File: config.mk
export PLATFORM = ihp-sg13g2
export DESIGN_NAME = dac_driver
export DESIGN_NICKNAME = d
export VERILOG_FILES = /design/src/rtl/dac_pkg.sv /design/src/rtl/dac_sclk_gen.sv /design/src/rtl/dac_driver.sv
export SDC_FILE = /design/constraint.sdc
export NUM_CORES = 1
export LEC_CHECK = 0
export BUFFER_PORTS_ARGS = -buffer_cell sg13g2_buf_2
export CAP_MARGIN = 20
export CORE_MARGIN = 25
export CORE_UTILIZATION = 49
export DETAILED_ROUTE_END_ITERATION = 8
export PLACE_DENSITY_LB_ADDON = 0.12
export SYNTH_ARGS = -nofsm -noshare
export SYNTH_HDL_FRONTEND = slang
export SYNTH_SLANG_ARGS = --single-unit
File: constraint.sdc
create_clock -name clk -period 1.6 [get_ports clk]
set_clock_uncertainty 0.05 [all_clocks]
set_input_delay 0.24 -clock clk [delete_from_list [all_inputs] [get_ports clk]]
set_output_delay 0.24 -clock clk [all_outputs]
set_load 0.005 [all_outputs]
File: src/rtl/dac_pkg.sv
// dac_pkg -- shared types and constants for the serial DAC driver.
//   state_t     : driver FSM states
//   FRAME_BITS  : serial frame length
//   CTRL_BITS   : control bits at the head of the frame
//   DATA_LSB    : bit position of the sample LSB inside the frame
//   make_frame  : assembles {ctrl, sample, zero pad}
package dac_pkg;

  localparam int FRAME_BITS = 16;
  localparam int CTRL_BITS  = 4;
  localparam int DATA_LSB   = 4;
  localparam int DATA_BITS  = 8;

  typedef enum logic [1:0] {
    IDLE  = 2'd0,
    SETUP = 2'd1,
    SHIFT = 2'd2,
    GAP   = 2'd3
  } state_t;

  function automatic logic [FRAME_BITS-1:0] make_frame(
    input logic [CTRL_BITS-1:0] ctrl,
    input logic [DATA_BITS-1:0] data
  );
    make_frame = {ctrl, data, {DATA_LSB{1'b0}}};
  endfunction

endpackage

File: src/rtl/dac_sclk_gen.sv
// dac_sclk_gen -- half-period divider and serial clock toggle.
//   clk   : system clock
//   rst   : synchronous active-high reset
//   run   : divider counts while high; when low the counter reloads and
//           sclk parks high
//   tick  : last clk cycle of the current half-period
//   sclk  : serial clock phase, toggles at the end of every half-period
module dac_sclk_gen #(
  parameter int CLK_DIV = 1
) (
  input  logic clk,
  input  logic rst,
  input  logic run,
  output logic tick,
  output logic sclk
);

  localparam logic [7:0] RELOAD = 8'(CLK_DIV - 1);

  logic [7:0] cnt;

  always_ff @(posedge clk) begin
    if (rst || !run) begin
      cnt  <= RELOAD;
      sclk <= 1'b1;
    end else if (cnt == 8'd0) begin
      cnt  <= RELOAD;
      sclk <= ~sclk;
    end else begin
      cnt <= cnt - 8'd1;
    end
  end

  assign tick = run && (cnt == 8'd0);

endmodule

File: src/rtl/dac_driver.sv
// dac_driver -- serialises 8-bit samples into 16-bit DAC frames
// ({CTRL_WORD, sample, 4'b0000}, MSB first, data changes on the falling
// serial clock edge so the DAC samples on the rising edge).
//   clk, rst            : system clock, synchronous active-high reset
//   in_data/in_valid/in_ready : sample input handshake
//   dac_cs, dac_clk, dac_dat  : serial DAC interface (cs active low,
//                               clk idles high)
//   busy                : FSM not in IDLE
//   frame_done          : one-cycle pulse on the first cs-high cycle
// Build option: DAC_DRIVER_HOLD_BUF_EN adds a one-entry hold buffer so a
// sample can be accepted while a frame is in flight and follows the
// inter-frame gap directly.
module dac_driver
  import dac_pkg::*;
#(
  parameter int                   CLK_DIV   = 1,
  parameter logic [CTRL_BITS-1:0] CTRL_WORD = 4'b0000,
  parameter int                   CS_GAP    = 2
) (
  input  logic                 clk,
  input  logic                 rst,
  input  logic [DATA_BITS-1:0] in_data,
  input  logic                 in_valid,
  output logic                 in_ready,
  output logic                 dac_cs,
  output logic                 dac_clk,
  output logic                 dac_dat,
  output logic                 busy,
  output logic                 frame_done
);

  localparam logic [3:0] GAP_LAST = 4'(CS_GAP - 1);
  localparam logic [3:0] BIT_LAST = 4'(FRAME_BITS - 1);

  state_t                  state, state_nxt;
  logic [FRAME_BITS-1:0]   sreg;
  logic [3:0]              bit_cnt;
  logic [3:0]              gap_cnt;
  logic                    run, tick, sclk;
  logic                    last_gap, bit_end;
  logic                    load;
  logic [DATA_BITS-1:0]    load_data;

  assign run      = (state == SETUP) || (state == SHIFT);
  assign last_gap = (state == GAP) && (gap_cnt == GAP_LAST);
  // end of a high half == end of one bit period
  assign bit_end  = (state == SHIFT) && tick && sclk;

  dac_sclk_gen #(.CLK_DIV(CLK_DIV)) u_sclk (
    .clk  (clk),
    .rst  (rst),
    .run  (run),
    .tick (tick),
    .sclk (sclk)
  );

`ifdef DAC_DRIVER_HOLD_BUF_EN
  logic                 buf_full;
  logic [DATA_BITS-1:0] buf_data;
  logic                 accept, can_load;

  assign in_ready  = !buf_full;
  assign accept    = in_valid && in_ready;
  // IDLE and the last GAP cycle can start a frame immediately; a sample
  // arriving then goes straight to the shift register.
  assign can_load  = (state == IDLE) || last_gap;
  assign load      = can_load && (buf_full || accept);
  assign load_data = buf_full ? buf_data : in_data;

  always_ff @(posedge clk) begin
    if (rst) begin
      buf_full <= 1'b0;
      buf_data <= '0;
    end else if (accept && !can_load) begin
      buf_full <= 1'b1;
      buf_data <= in_data;
    end else if (can_load && buf_full) begin
      buf_full <= 1'b0;
    end
  end
`else
  assign in_ready  = (state == IDLE);
  assign load      = in_valid && in_ready;
  assign load_data = in_data;
`endif

  always_ff @(posedge clk) begin
    if (rst) begin
      state <= IDLE;
    end else begin
      state <= state_nxt;
    end
  end

  always_comb begin
    state_nxt  = state;
    dac_cs     = 1'b1;
    dac_clk    = 1'b1;
    dac_dat    = 1'b0;
    busy       = 1'b1;
    frame_done = 1'b0;
    case (state)
      IDLE: begin
        busy = 1'b0;
        if (load) state_nxt = SETUP;
      end
      SETUP: begin
        dac_cs  = 1'b0;
        dac_dat = sreg[FRAME_BITS-1];
        if (tick) state_nxt = SHIFT;
      end
      SHIFT: begin
        dac_cs  = 1'b0;
        dac_clk = sclk;
        dac_dat = sreg[FRAME_BITS-1];
        if (bit_end && bit_cnt == BIT_LAST) state_nxt = GAP;
      end
      GAP: begin
        frame_done = (gap_cnt == 4'd0);
        if (last_gap) state_nxt = load ? SETUP : IDLE;
      end
      default: state_nxt = IDLE;
    endcase
  end

  always_ff @(posedge clk) begin
    if (rst) begin
      sreg    <= '0;
      bit_cnt <= '0;
      gap_cnt <= '0;
    end else begin
      if (load) begin
        sreg    <= make_frame(CTRL_WORD, load_data);
        bit_cnt <= '0;
      end else if (bit_end) begin
        // shift on the falling edge so the next bit is stable for the rise
        sreg    <= {sreg[FRAME_BITS-2:0], 1'b0};
        bit_cnt <= (bit_cnt == BIT_LAST) ? 4'd0 : bit_cnt + 4'd1;
      end
      if (state == GAP && !last_gap) gap_cnt <= gap_cnt + 4'd1;
      else                           gap_cnt <= '0;
    end
  end

endmodule

==> flow_metrics.py, run 1 <==
metrics = {
    "floorplan": {
        "dieArea_um2": 15900,
        "tapCellCount": 0,
        "ios": 17,
        "start_util": 0.526,
        "die_w_um": 126,
        "rows": 19,
        "dieHeight_um": 126,
        "core_area_um2": 5410,
    },
    "critical_path": {
        "path_class": "reg2out",
        "endpoint_kind": "output port",
        "cpPeakStageDelay_ns": 0.20,
        "worst_ep_required_time_ns": 1.31,
        "crit_chain": "buf_1 > nand2_1 > nand2b_1 > nor4_1 > buf_2",
        "crit_arrival_ns": 1.10,
        "cp_max_fo": 6,
        "critPathLaunchType": "register",
        "crit_slowest_cell": "dfrbpq_1",
        "r2r_end": "sreg[8]",
        "regToRegSetupSlack_ns": 0.25,
        "reg2regPathDepth": 5,
        "timing.rr.start": "u_sclk.cnt[4]",
    },
    "pwr": {
        "p_total_uw": 2530,
        "power-per-cell-area_nw_per_um2": 778,
        "p_leak_uw": 0.143,
        "peakVddDrop_mv": 13.5,
    },
    "sta": {
        "setup_ws_ns": 0.209,
        "clock.fmax_mhz": 719,
        "max_slew_margin": 0.901,
        "worst_pin_slew_ns": 0.247,
        "drv_slew": 0,
        "hold_slack_ns": 0.153,
        "timing.setup.tns_ns": 0,
        "setup_viol_count_final": 0,
        "fin_crit_ns": 1.39,
        "rsz0062_at_grt": "no",
        "hold_violations": 0,
        "fin_crit_sh": 0.869,
        "fanout_violations": 0,
    },
    "min_path": {
        "hold_class": "in2reg",
        "holdPathEnd": "sreg[4]",
        "hold_path.startpoint": "in_data[0]",
        "worstHoldPathCells": 3,
    },
    "yosys": {
        "syn_inst": 160,
        "syn-cell-area_um2": 2850,
        "avgSynthCellArea_um2": 17.8,
        "ys_warn_count": 1,
        "ys_seq_area_frac": 0.533,
        "ys_types": 28,
        "ys_ff_latch": 31,
    },
    "cells_and_area": {
        "nFillCells": 311,
        "n_antenna_cell": 0,
        "final_cell_mix": "31 x dfrbpq_1, 31 x tiehi, 18 x nand2_1",
        "fin_nets": 225,
        "drive_gt1_frac": 0.146,
        "areaGrowthSynthToFinish_pct": 14.3,
    },
    "grt": {
        "antenna_found_initial": 0,
        "grt_usage": 0.0410,
        "grt_max_degree": 9,
        "grt.overflow.total": 0,
        "grt_pass1_vias": 1217,
        "grt_first_pass_wirelength_um": 7020,
    },
    "placement": {
        "dp_hpwl_um": 3240,
        "preCtsSetupSlack_ns": 0.264,
        "port-buffer-count": 16,
        "routabilityCongestion": 0.513,
    },
    "clocking": {
        "htreeDepth": 3,
        "hold_buffers": 0,
        "post-cts-setup-buffers": 0,
        "clock_path_buffers": 2,
        "cts.repair.resized": 0,
        "cts_root_buf": "buf_4",
        "clk_latency_ns": 0.22,
        "clk_pin_slew_ns": 0.04,
        "cts_tree": "done",
        "tritoncts_num_sinks": 31,
        "cts_made_buffers": 9,
    },
    "route": {
        "drt-initial-drc-count": 36,
        "vias": 1153,
        "vias_per_cell": 5.41,
        "drt_pre_antenna_iters": 4,
        "wirelength_um": 4280,
        "routedWlPerCell_um": 20.1,
        "drc_errors": 0,
        "route.antenna.remaining_nets": 0,
    },
    "run_status": {
        "status": "finished clean",
    },
    "job": {
        "drv_cap": 0,
    },
}
where the power goes:
part	switching [µW]	internal [µW]
logic	449	328
clock network	182	207
registers	83.1	1280
total	713	1820
worst max-delay path: cells and delay by family, from the launching register on:
family	cells	cell delay, ns
and+or+nand+nor	3	0.43
buffers and inverters	2	0.26
DFF	1	0.20
cell type report:
| cell class | instances | area (µm²) | area share |
|---|---|---|---|
| clock buffer | 9 | 131 | 0.0402 |
| inverter | 6 | 32.7 | 0.0100 |
| tie | 31 | 225 | 0.0692 |
| multi-input combinational | 112 | 1140 | 0.352 |
| sequential | 31 | 1520 | 0.467 |
| clock inverter | 1 | 5.44 | 0.00167 |
| timing repair buffer | 23 | 196 | 0.0602 |
how the worst max path moves through the flow:
stage             startpoint    endpoint  slack [ns]  depth (start not counted)
2_1_floorplan  u_sclk.cnt[0]  bit_cnt[3]        0.47                          7
3_3_place_gp   u_sclk.cnt[0]     sreg[7]        0.31                          5
3_5_place_dp   u_sclk.cnt[4]     sreg[8]        0.26                          5
4_1_cts             state[0]  frame_done        0.20                          5
5_1_grt             state[0]  frame_done        0.08                          5
6_report            state[0]  frame_done        0.21                          5
synthesized netlist by cell type:
cell | count | area share
or3_1 | 5 | 0.022
and2_1 | 1 | 0.0032
nand3b_1 | 3 | 0.013
nor3_2 | 2 | 0.011
buf_2 | 1 | 0.0032
dfrbpq_1 | 31 | 0.53
a21oi_1 | 14 | 0.045
nand3_1 | 3 | 0.0096
or4_1 | 2 | 0.010
xor2_1 | 4 | 0.020
tiehi | 1 | 0.0025
buf_8 | 2 | 0.017
nor2_1 | 15 | 0.038
xnor2_1 | 5 | 0.025
or2_1 | 1 | 0.0032
inv_1 | 6 | 0.011
nand2_1 | 18 | 0.046
buf_1 | 2 | 0.0051
nand2b_1 | 4 | 0.013
nor4_2 | 4 | 0.031
and3_1 | 1 | 0.0045
nor3_1 | 13 | 0.041
nor4_1 | 6 | 0.023
a221oi_1 | 2 | 0.010
mux2_1 | 1 | 0.0064
nor2b_1 | 2 | 0.0064
buf_4 | 5 | 0.025
o21ai_1 | 6 | 0.019
kinds of logic after synthesis:
kind of cell / Yosys count / synth area share
simple gates: 80 / 0.276
xor+xnor: 9 / 0.0459
mux: 1 / 0.00637
flops: 31 / 0.533
buf+inv: 16 / 0.0618
other cells: 1 / 0.00255
compound gates: 22 / 0.0739
stage by stage:
step	std cells	area, µm²	utilization
after global routing	213	3250	0.601
after detailed placement	203	3120	0.576
after global placement	203	3120	0.576
after floorplan	190	3060	-
after CTS	213	3250	0.601
final	213	3250	0.601
layer usage:
layer / global-route usage / wire length [µm]
Metal2: 0.0970 / 2220
Metal3: 0.0699 / 2020
Metal4: 0 / 40
Metal5: 0 / 0
registers in the layout, indices dropped and copies added (netlist names):
name         cells
sreg            12
state            2
u_sclk.sclk      1
bit_cnt          4
gap_cnt          4
u_sclk.cnt       8
(Power assumes the default switching activity.)
==> inputs of run 2 (changes only) <==
--- a/config.mk
+++ b/config.mk
@@ -11,6 +11,7 @@
 export CORE_UTILIZATION = 49
 export DETAILED_ROUTE_END_ITERATION = 8
 export PLACE_DENSITY_LB_ADDON = 0.12
+export REMOVE_ABC_BUFFERS = 1
 export SYNTH_ARGS = -nofsm -noshare
 export SYNTH_HDL_FRONTEND = slang
 export SYNTH_SLANG_ARGS = --single-unit
==> run 2 against run 1 <==
Worst setup slack improved by 0.0077 ns; core utilization up 0.47 points; clock power about the same; non-clock buffer count increased by 1; largest power group unchanged; sequential cell count unchanged; final area grew 0.78%; register-to-register slack is essentially flat; critical endpoint unchanged; combinational power increased by 5.2%; fmax increased by 0.56%.
==> flow_metrics.py, run 2 (synthesis gave the netlist of run 1 again) <==
metrics = {
    "critical_path": {
        "crit_arrival_ns": 1.09,
        "cp_max_fo": 6,
        "cpPeakStageDelay_ns": 0.20,
        "cp_top_family": "simple AND/OR/NAND/NOR gates",
        "path_buf_inv": 2,
        "regToRegSetupSlack_ns": 0.26,
        "worst_ep_required_time_ns": 1.31,
        "crit_slowest_cell": "dfrbpq_1",
        "endpoint_kind": "output port",
        "critPathLaunchType": "register",
        "path_class": "reg2out",
        "crit_chain": "buf_1 > nand2_1 > nand2b_1 > nor4_1 > buf_2",
    },
    "clocking": {
        "tritoncts_num_sinks": 31,
        "htreeDepth": 3,
        "post-cts-setup-buffers": 0,
        "clk_pin_slew_ns": 0.04,
        "cts_made_buffers": 9,
        "hold_buffers": 0,
        "cts_tree": "done",
        "clock_path_buffers": 2,
        "cts_root_buf": "buf_4",
        "clk_latency_ns": 0.22,
        "cts.repair.resized": 0,
    },
    "sta": {
        "setup_viol_count_final": 0,
        "hold_violations": 0,
        "hold_slack_ns": 0.144,
        "worst_pin_slew_ns": 0.262,
        "max_slew_margin": 0.895,
        "fanout_violations": 0,
        "rsz0062_at_grt": "no",
        "drv_slew": 0,
        "fin_crit_sh": 0.865,
        "clock.fmax_mhz": 723,
        "timing.setup.tns_ns": 0,
        "fin_crit_ns": 1.38,
    },
    "cells_and_area": {
        "final_cell_count_no_fill": 214,
        "areaGrowthSynthToFinish_pct": 15.2,
        "largest-register": "sreg",
        "fin_nets": 226,
        "final_cell_mix": "31 x dfrbpq_1, 31 x tiehi, 18 x nand2_1",
        "drive_gt1_frac": 0.154,
        "largest_reg_flops": 12,
        "utilization": 0.606,
        "nFillCells": 281,
        "n_antenna_cell": 0,
        "reg.largest.list": "sreg (12), u_sclk.cnt (8)",
    },
    "floorplan": {
        "dieHeight_um": 126,
        "ios": 17,
        "rows": 19,
        "die_w_um": 126,
        "core_area_um2": 5410,
        "start_util": 0.526,
        "tapCellCount": 0,
        "dieArea_um2": 15900,
    },
    "pwr": {
        "p_total_uw": 2580,
        "peakVddDrop_mv": 3.43,
        "p_seq_frac": 0.531,
        "switchingPower_uw": 731,
        "p_leak_uw": 0.147,
        "p_int_uw": 1840,
        "power-per-cell-area_nw_per_um2": 786,
        "swShare": 0.284,
        "pwr-share-comb": 0.317,
        "p_clk_frac": 0.152,
    },
    "route": {
        "vias": 1181,
        "drt-initial-drc-count": 39,
        "drc_errors": 0,
        "drt_pre_antenna_iters": 4,
        "vias_per_cell": 5.52,
        "routedWlPerCell_um": 20.6,
        "wirelength_um": 4410,
        "route.antenna.remaining_nets": 0,
    },
    "grt": {
        "grt_first_pass_wirelength_um": 7260,
        "grt.overflow.total": 0,
        "grt_usage": 0.0418,
        "grt_max_degree": 9,
        "antenna_found_initial": 0,
        "grt_pass1_vias": 1243,
    },
    "placement": {
        "port-buffer-count": 16,
        "routabilityCongestion": 0.476,
        "dp_cells": 204,
        "dp_hpwl_um": 3410,
    },
    "run_status": {
        "status": "finished clean",
    },
    "job": {
        "drv_cap": 0,
    },
    "min_path": {
        "hold_class": "in2reg",
    },
}
-- run 2: cell types whose count changed in the layout (fill, tap and decap cells not counted), sizes merged --
cell  before  now
buf       32   33
-- run 2: power by group through the flow --
stage / Combinational (µW) / Clock, µW / Sequential, µW
6_report: 816 / 391 / 1370
5_1_grt: 915 / 436 / 1390
4_1_cts: 819 / 405 / 1370
3_5_place_dp: 816 / 0 / 1380
3_3_place_gp: 787 / 0 / 1370
2_1_floorplan: 552 / 0 / 1360
-- run 2: path summary, 6_finish.rpt --
check                              startpoint            end  cells after the start
worst max-delay path                 state[0]     frame_done                      5
worst min-delay path                      rst        sreg[8]                      2
worst max register to register  u_sclk.cnt[4]        sreg[5]                      5
worst min register to register  u_sclk.cnt[7]  u_sclk.cnt[7]                      1
-- run 2: cell type report --
class	instances	area [µm²]	share of cell area
flip-flops and latches	31	1520	0.463
multi-input cells	112	1140	0.349
tie cells	31	225	0.0686
repair buffers	24	221	0.0675
clock buffers	9	131	0.0398
inverters	6	32.7	0.00996
clock inverters	1	5.44	0.00166
-- run 2: routing by layer --
| layer | wire length [µm] | global-route usage | vias up |
|---|---|---|---|
| Metal5 | 0 | 0 | - |
| Metal4 | 52 | 0 | 0 |
| Metal3 | 2080 | 0.0723 | 18 |
| Metal2 | 2280 | 0.0975 | 509 |
| Metal1 | - | - | 654 |
-- run 2: metrics by stage --
stage                     setup WS, ns  instance area, µm²
after global placement           0.323                3140
after detailed placement         0.260                3140
final                            0.217                3280
after floorplan                  0.375                2920
after CTS                        0.209                3280
after global routing            0.0935                3280
==> inputs of run 3 (changes only) <==
--- a/config.mk
+++ b/config.mk
@@ -9,7 +9,9 @@
 export CAP_MARGIN = 20
 export CORE_MARGIN = 25
 export CORE_UTILIZATION = 49
+export CTS_CLUSTER_SIZE = 6
 export DETAILED_ROUTE_END_ITERATION = 8
+export MAX_ROUTING_LAYER = Metal4
 export PLACE_DENSITY_LB_ADDON = 0.12
 export REMOVE_ABC_BUFFERS = 1
 export SYNTH_ARGS = -nofsm -noshare
==> run 3 against run 2 <==
Hold slack worse by 0.00054 ns; worst setup slack better by 0.0033 ns; register-to-register slack about the same; fmax up 0.24%; global-route usage up 1.6 points; non-clock buffer count unchanged; clock-buffer cell count unchanged; core utilization unchanged; sequential power about the same; combinational power about the same.
==> flow_metrics.py, run 3 (synthesis gave the netlist of run 1 again) <==
metrics = {
    "clocking": {
        "cts.repair.resized": 0,
        "htreeDepth": 3,
        "hold_buffers": 0,
        "cts_tree": "done",
        "tritoncts_num_sinks": 31,
        "clock_path_buffers": 2,
        "post-cts-setup-buffers": 0,
        "clk_latency_ns": 0.22,
        "clk_pin_slew_ns": 0.04,
        "cts_made_buffers": 9,
        "cts_root_buf": "buf_4",
    },
    "critical_path": {
        "crit_chain": "buf_1 > nand2_1 > nand2b_1 > nor4_1 > buf_2",
        "path_buf_inv": 2,
        "cp.depth": 5,
        "cp_top_family": "simple AND/OR/NAND/NOR gates",
        "cp_max_fo": 6,
        "worst_ep_required_time_ns": 1.31,
        "reg2regPathDepth": 5,
        "path_class": "reg2out",
        "critPathLaunchType": "register",
        "cpPeakStageDelay_ns": 0.20,
        "endpoint_kind": "output port",
        "crit_slowest_cell": "dfrbpq_1",
        "crit_arrival_ns": 1.09,
    },
    "grt": {
        "grt.overflow.total": 0,
        "grt_max_degree": 9,
        "antenna_found_initial": 0,
        "grt_usage": 0.0582,
        "grt_first_pass_wirelength_um": 7280,
        "grt_pass1_vias": 1247,
    },
    "placement": {
        "port-buffer-count": 16,
        "dp_cells": 204,
        "dp_hpwl_um": 3410,
        "routabilityCongestion": 0.584,
    },
    "cells_and_area": {
        "largest-register": "sreg",
        "final_cell_count_no_fill": 214,
        "areaGrowthSynthToFinish_pct": 15.2,
        "n_antenna_cell": 0,
        "utilization": 0.606,
        "drive_gt1_frac": 0.154,
        "largest_reg_flops": 12,
        "reg.largest.list": "sreg (12), u_sclk.cnt (8)",
        "fin_nets": 226,
        "final_cell_mix": "31 x dfrbpq_1, 31 x tiehi, 18 x nand2_1",
    },
    "job": {
        "drv_cap": 0,
    },
    "sta": {
        "setup_viol_count_final": 0,
        "hold_slack_ns": 0.144,
        "rsz0062_at_grt": "no",
        "fin_crit_sh": 0.863,
        "timing.setup.tns_ns": 0,
        "fin_crit_ns": 1.38,
        "clock.fmax_mhz": 725,
        "hold_violations": 0,
        "fanout_violations": 0,
        "max_slew_margin": 0.896,
        "worst_pin_slew_ns": 0.261,
        "drv_slew": 0,
    },
    "route": {
        "vias": 1179,
        "routedWlPerCell_um": 20.5,
        "drc_errors": 0,
        "route.antenna.remaining_nets": 0,
        "vias_per_cell": 5.51,
        "drt-initial-drc-count": 45,
        "wirelength_um": 4390,
        "drt_pre_antenna_iters": 4,
    },
    "pwr": {
        "power-per-cell-area_nw_per_um2": 784,
        "peakVddDrop_mv": 3.43,
        "p_total_uw": 2570,
        "p_leak_uw": 0.147,
    },
    "floorplan": {
        "start_util": 0.526,
        "ios": 17,
        "dieHeight_um": 126,
        "core_area_um2": 5410,
        "tapCellCount": 0,
        "rows": 19,
        "dieArea_um2": 15900,
        "die_w_um": 126,
    },
    "run_status": {
        "status": "finished clean",
    },
    "min_path": {
        "hold_class": "in2reg",
        "worstHoldPathCells": 2,
    },
}
run 3: cell counts in the layout (fill, tap and decap cells not counted):
No cell type changed its count.
run 3: final timing paths:
kind	start	endpoint	slack, ns
setup reg to reg	u_sclk.cnt[4]	sreg[5]	0.25
hold / removal	rst	sreg[8]	0.14
setup / recovery	state[0]	frame_done	0.22
hold reg to reg	u_sclk.cnt[7]	u_sclk.cnt[7]	0.23
run 3: cell type report:
type / instances / area [µm²]
Fill cell: 281 / 2130
Sequential cell: 31 / 1520
Multi-Input combinational cell: 112 / 1140
Tie cell: 31 / 225
Timing Repair Buffer: 24 / 221
Clock buffer: 9 / 131
Inverter: 6 / 32.7
Clock inverter: 1 / 5.44
run 3: layer usage:
| layer | routed length (µm) | vias up | GRT usage |
|---|---|---|---|
| Metal1 | - | 653 | - |
| Metal2 | 2260 | 514 | 0.0993 |
| Metal3 | 2080 | 12 | 0.0714 |
| Metal4 | 54 | 0 | 0 |
| Metal5 | 0 | - | - |
run 3: through the flow:
| stage | setup WS (ns) | cell area, µm² |
|---|---|---|
| CTS | 0.209 | 3280 |
| floorplan | 0.375 | 2920 |
| global route | 0.0935 | 3280 |
| global placement | 0.323 | 3140 |
| detailed placement | 0.260 | 3140 |
| finish | 0.220 | 3280 |
run 3: power breakdown:
part | switching, µW | total, µW | internal (µW)
Sequential | 85.0 | 1370 | 1280
Combinational | 459 | 813 | 354
Clock | 182 | 390 | 207
Total | 727 | 2570 | 1840
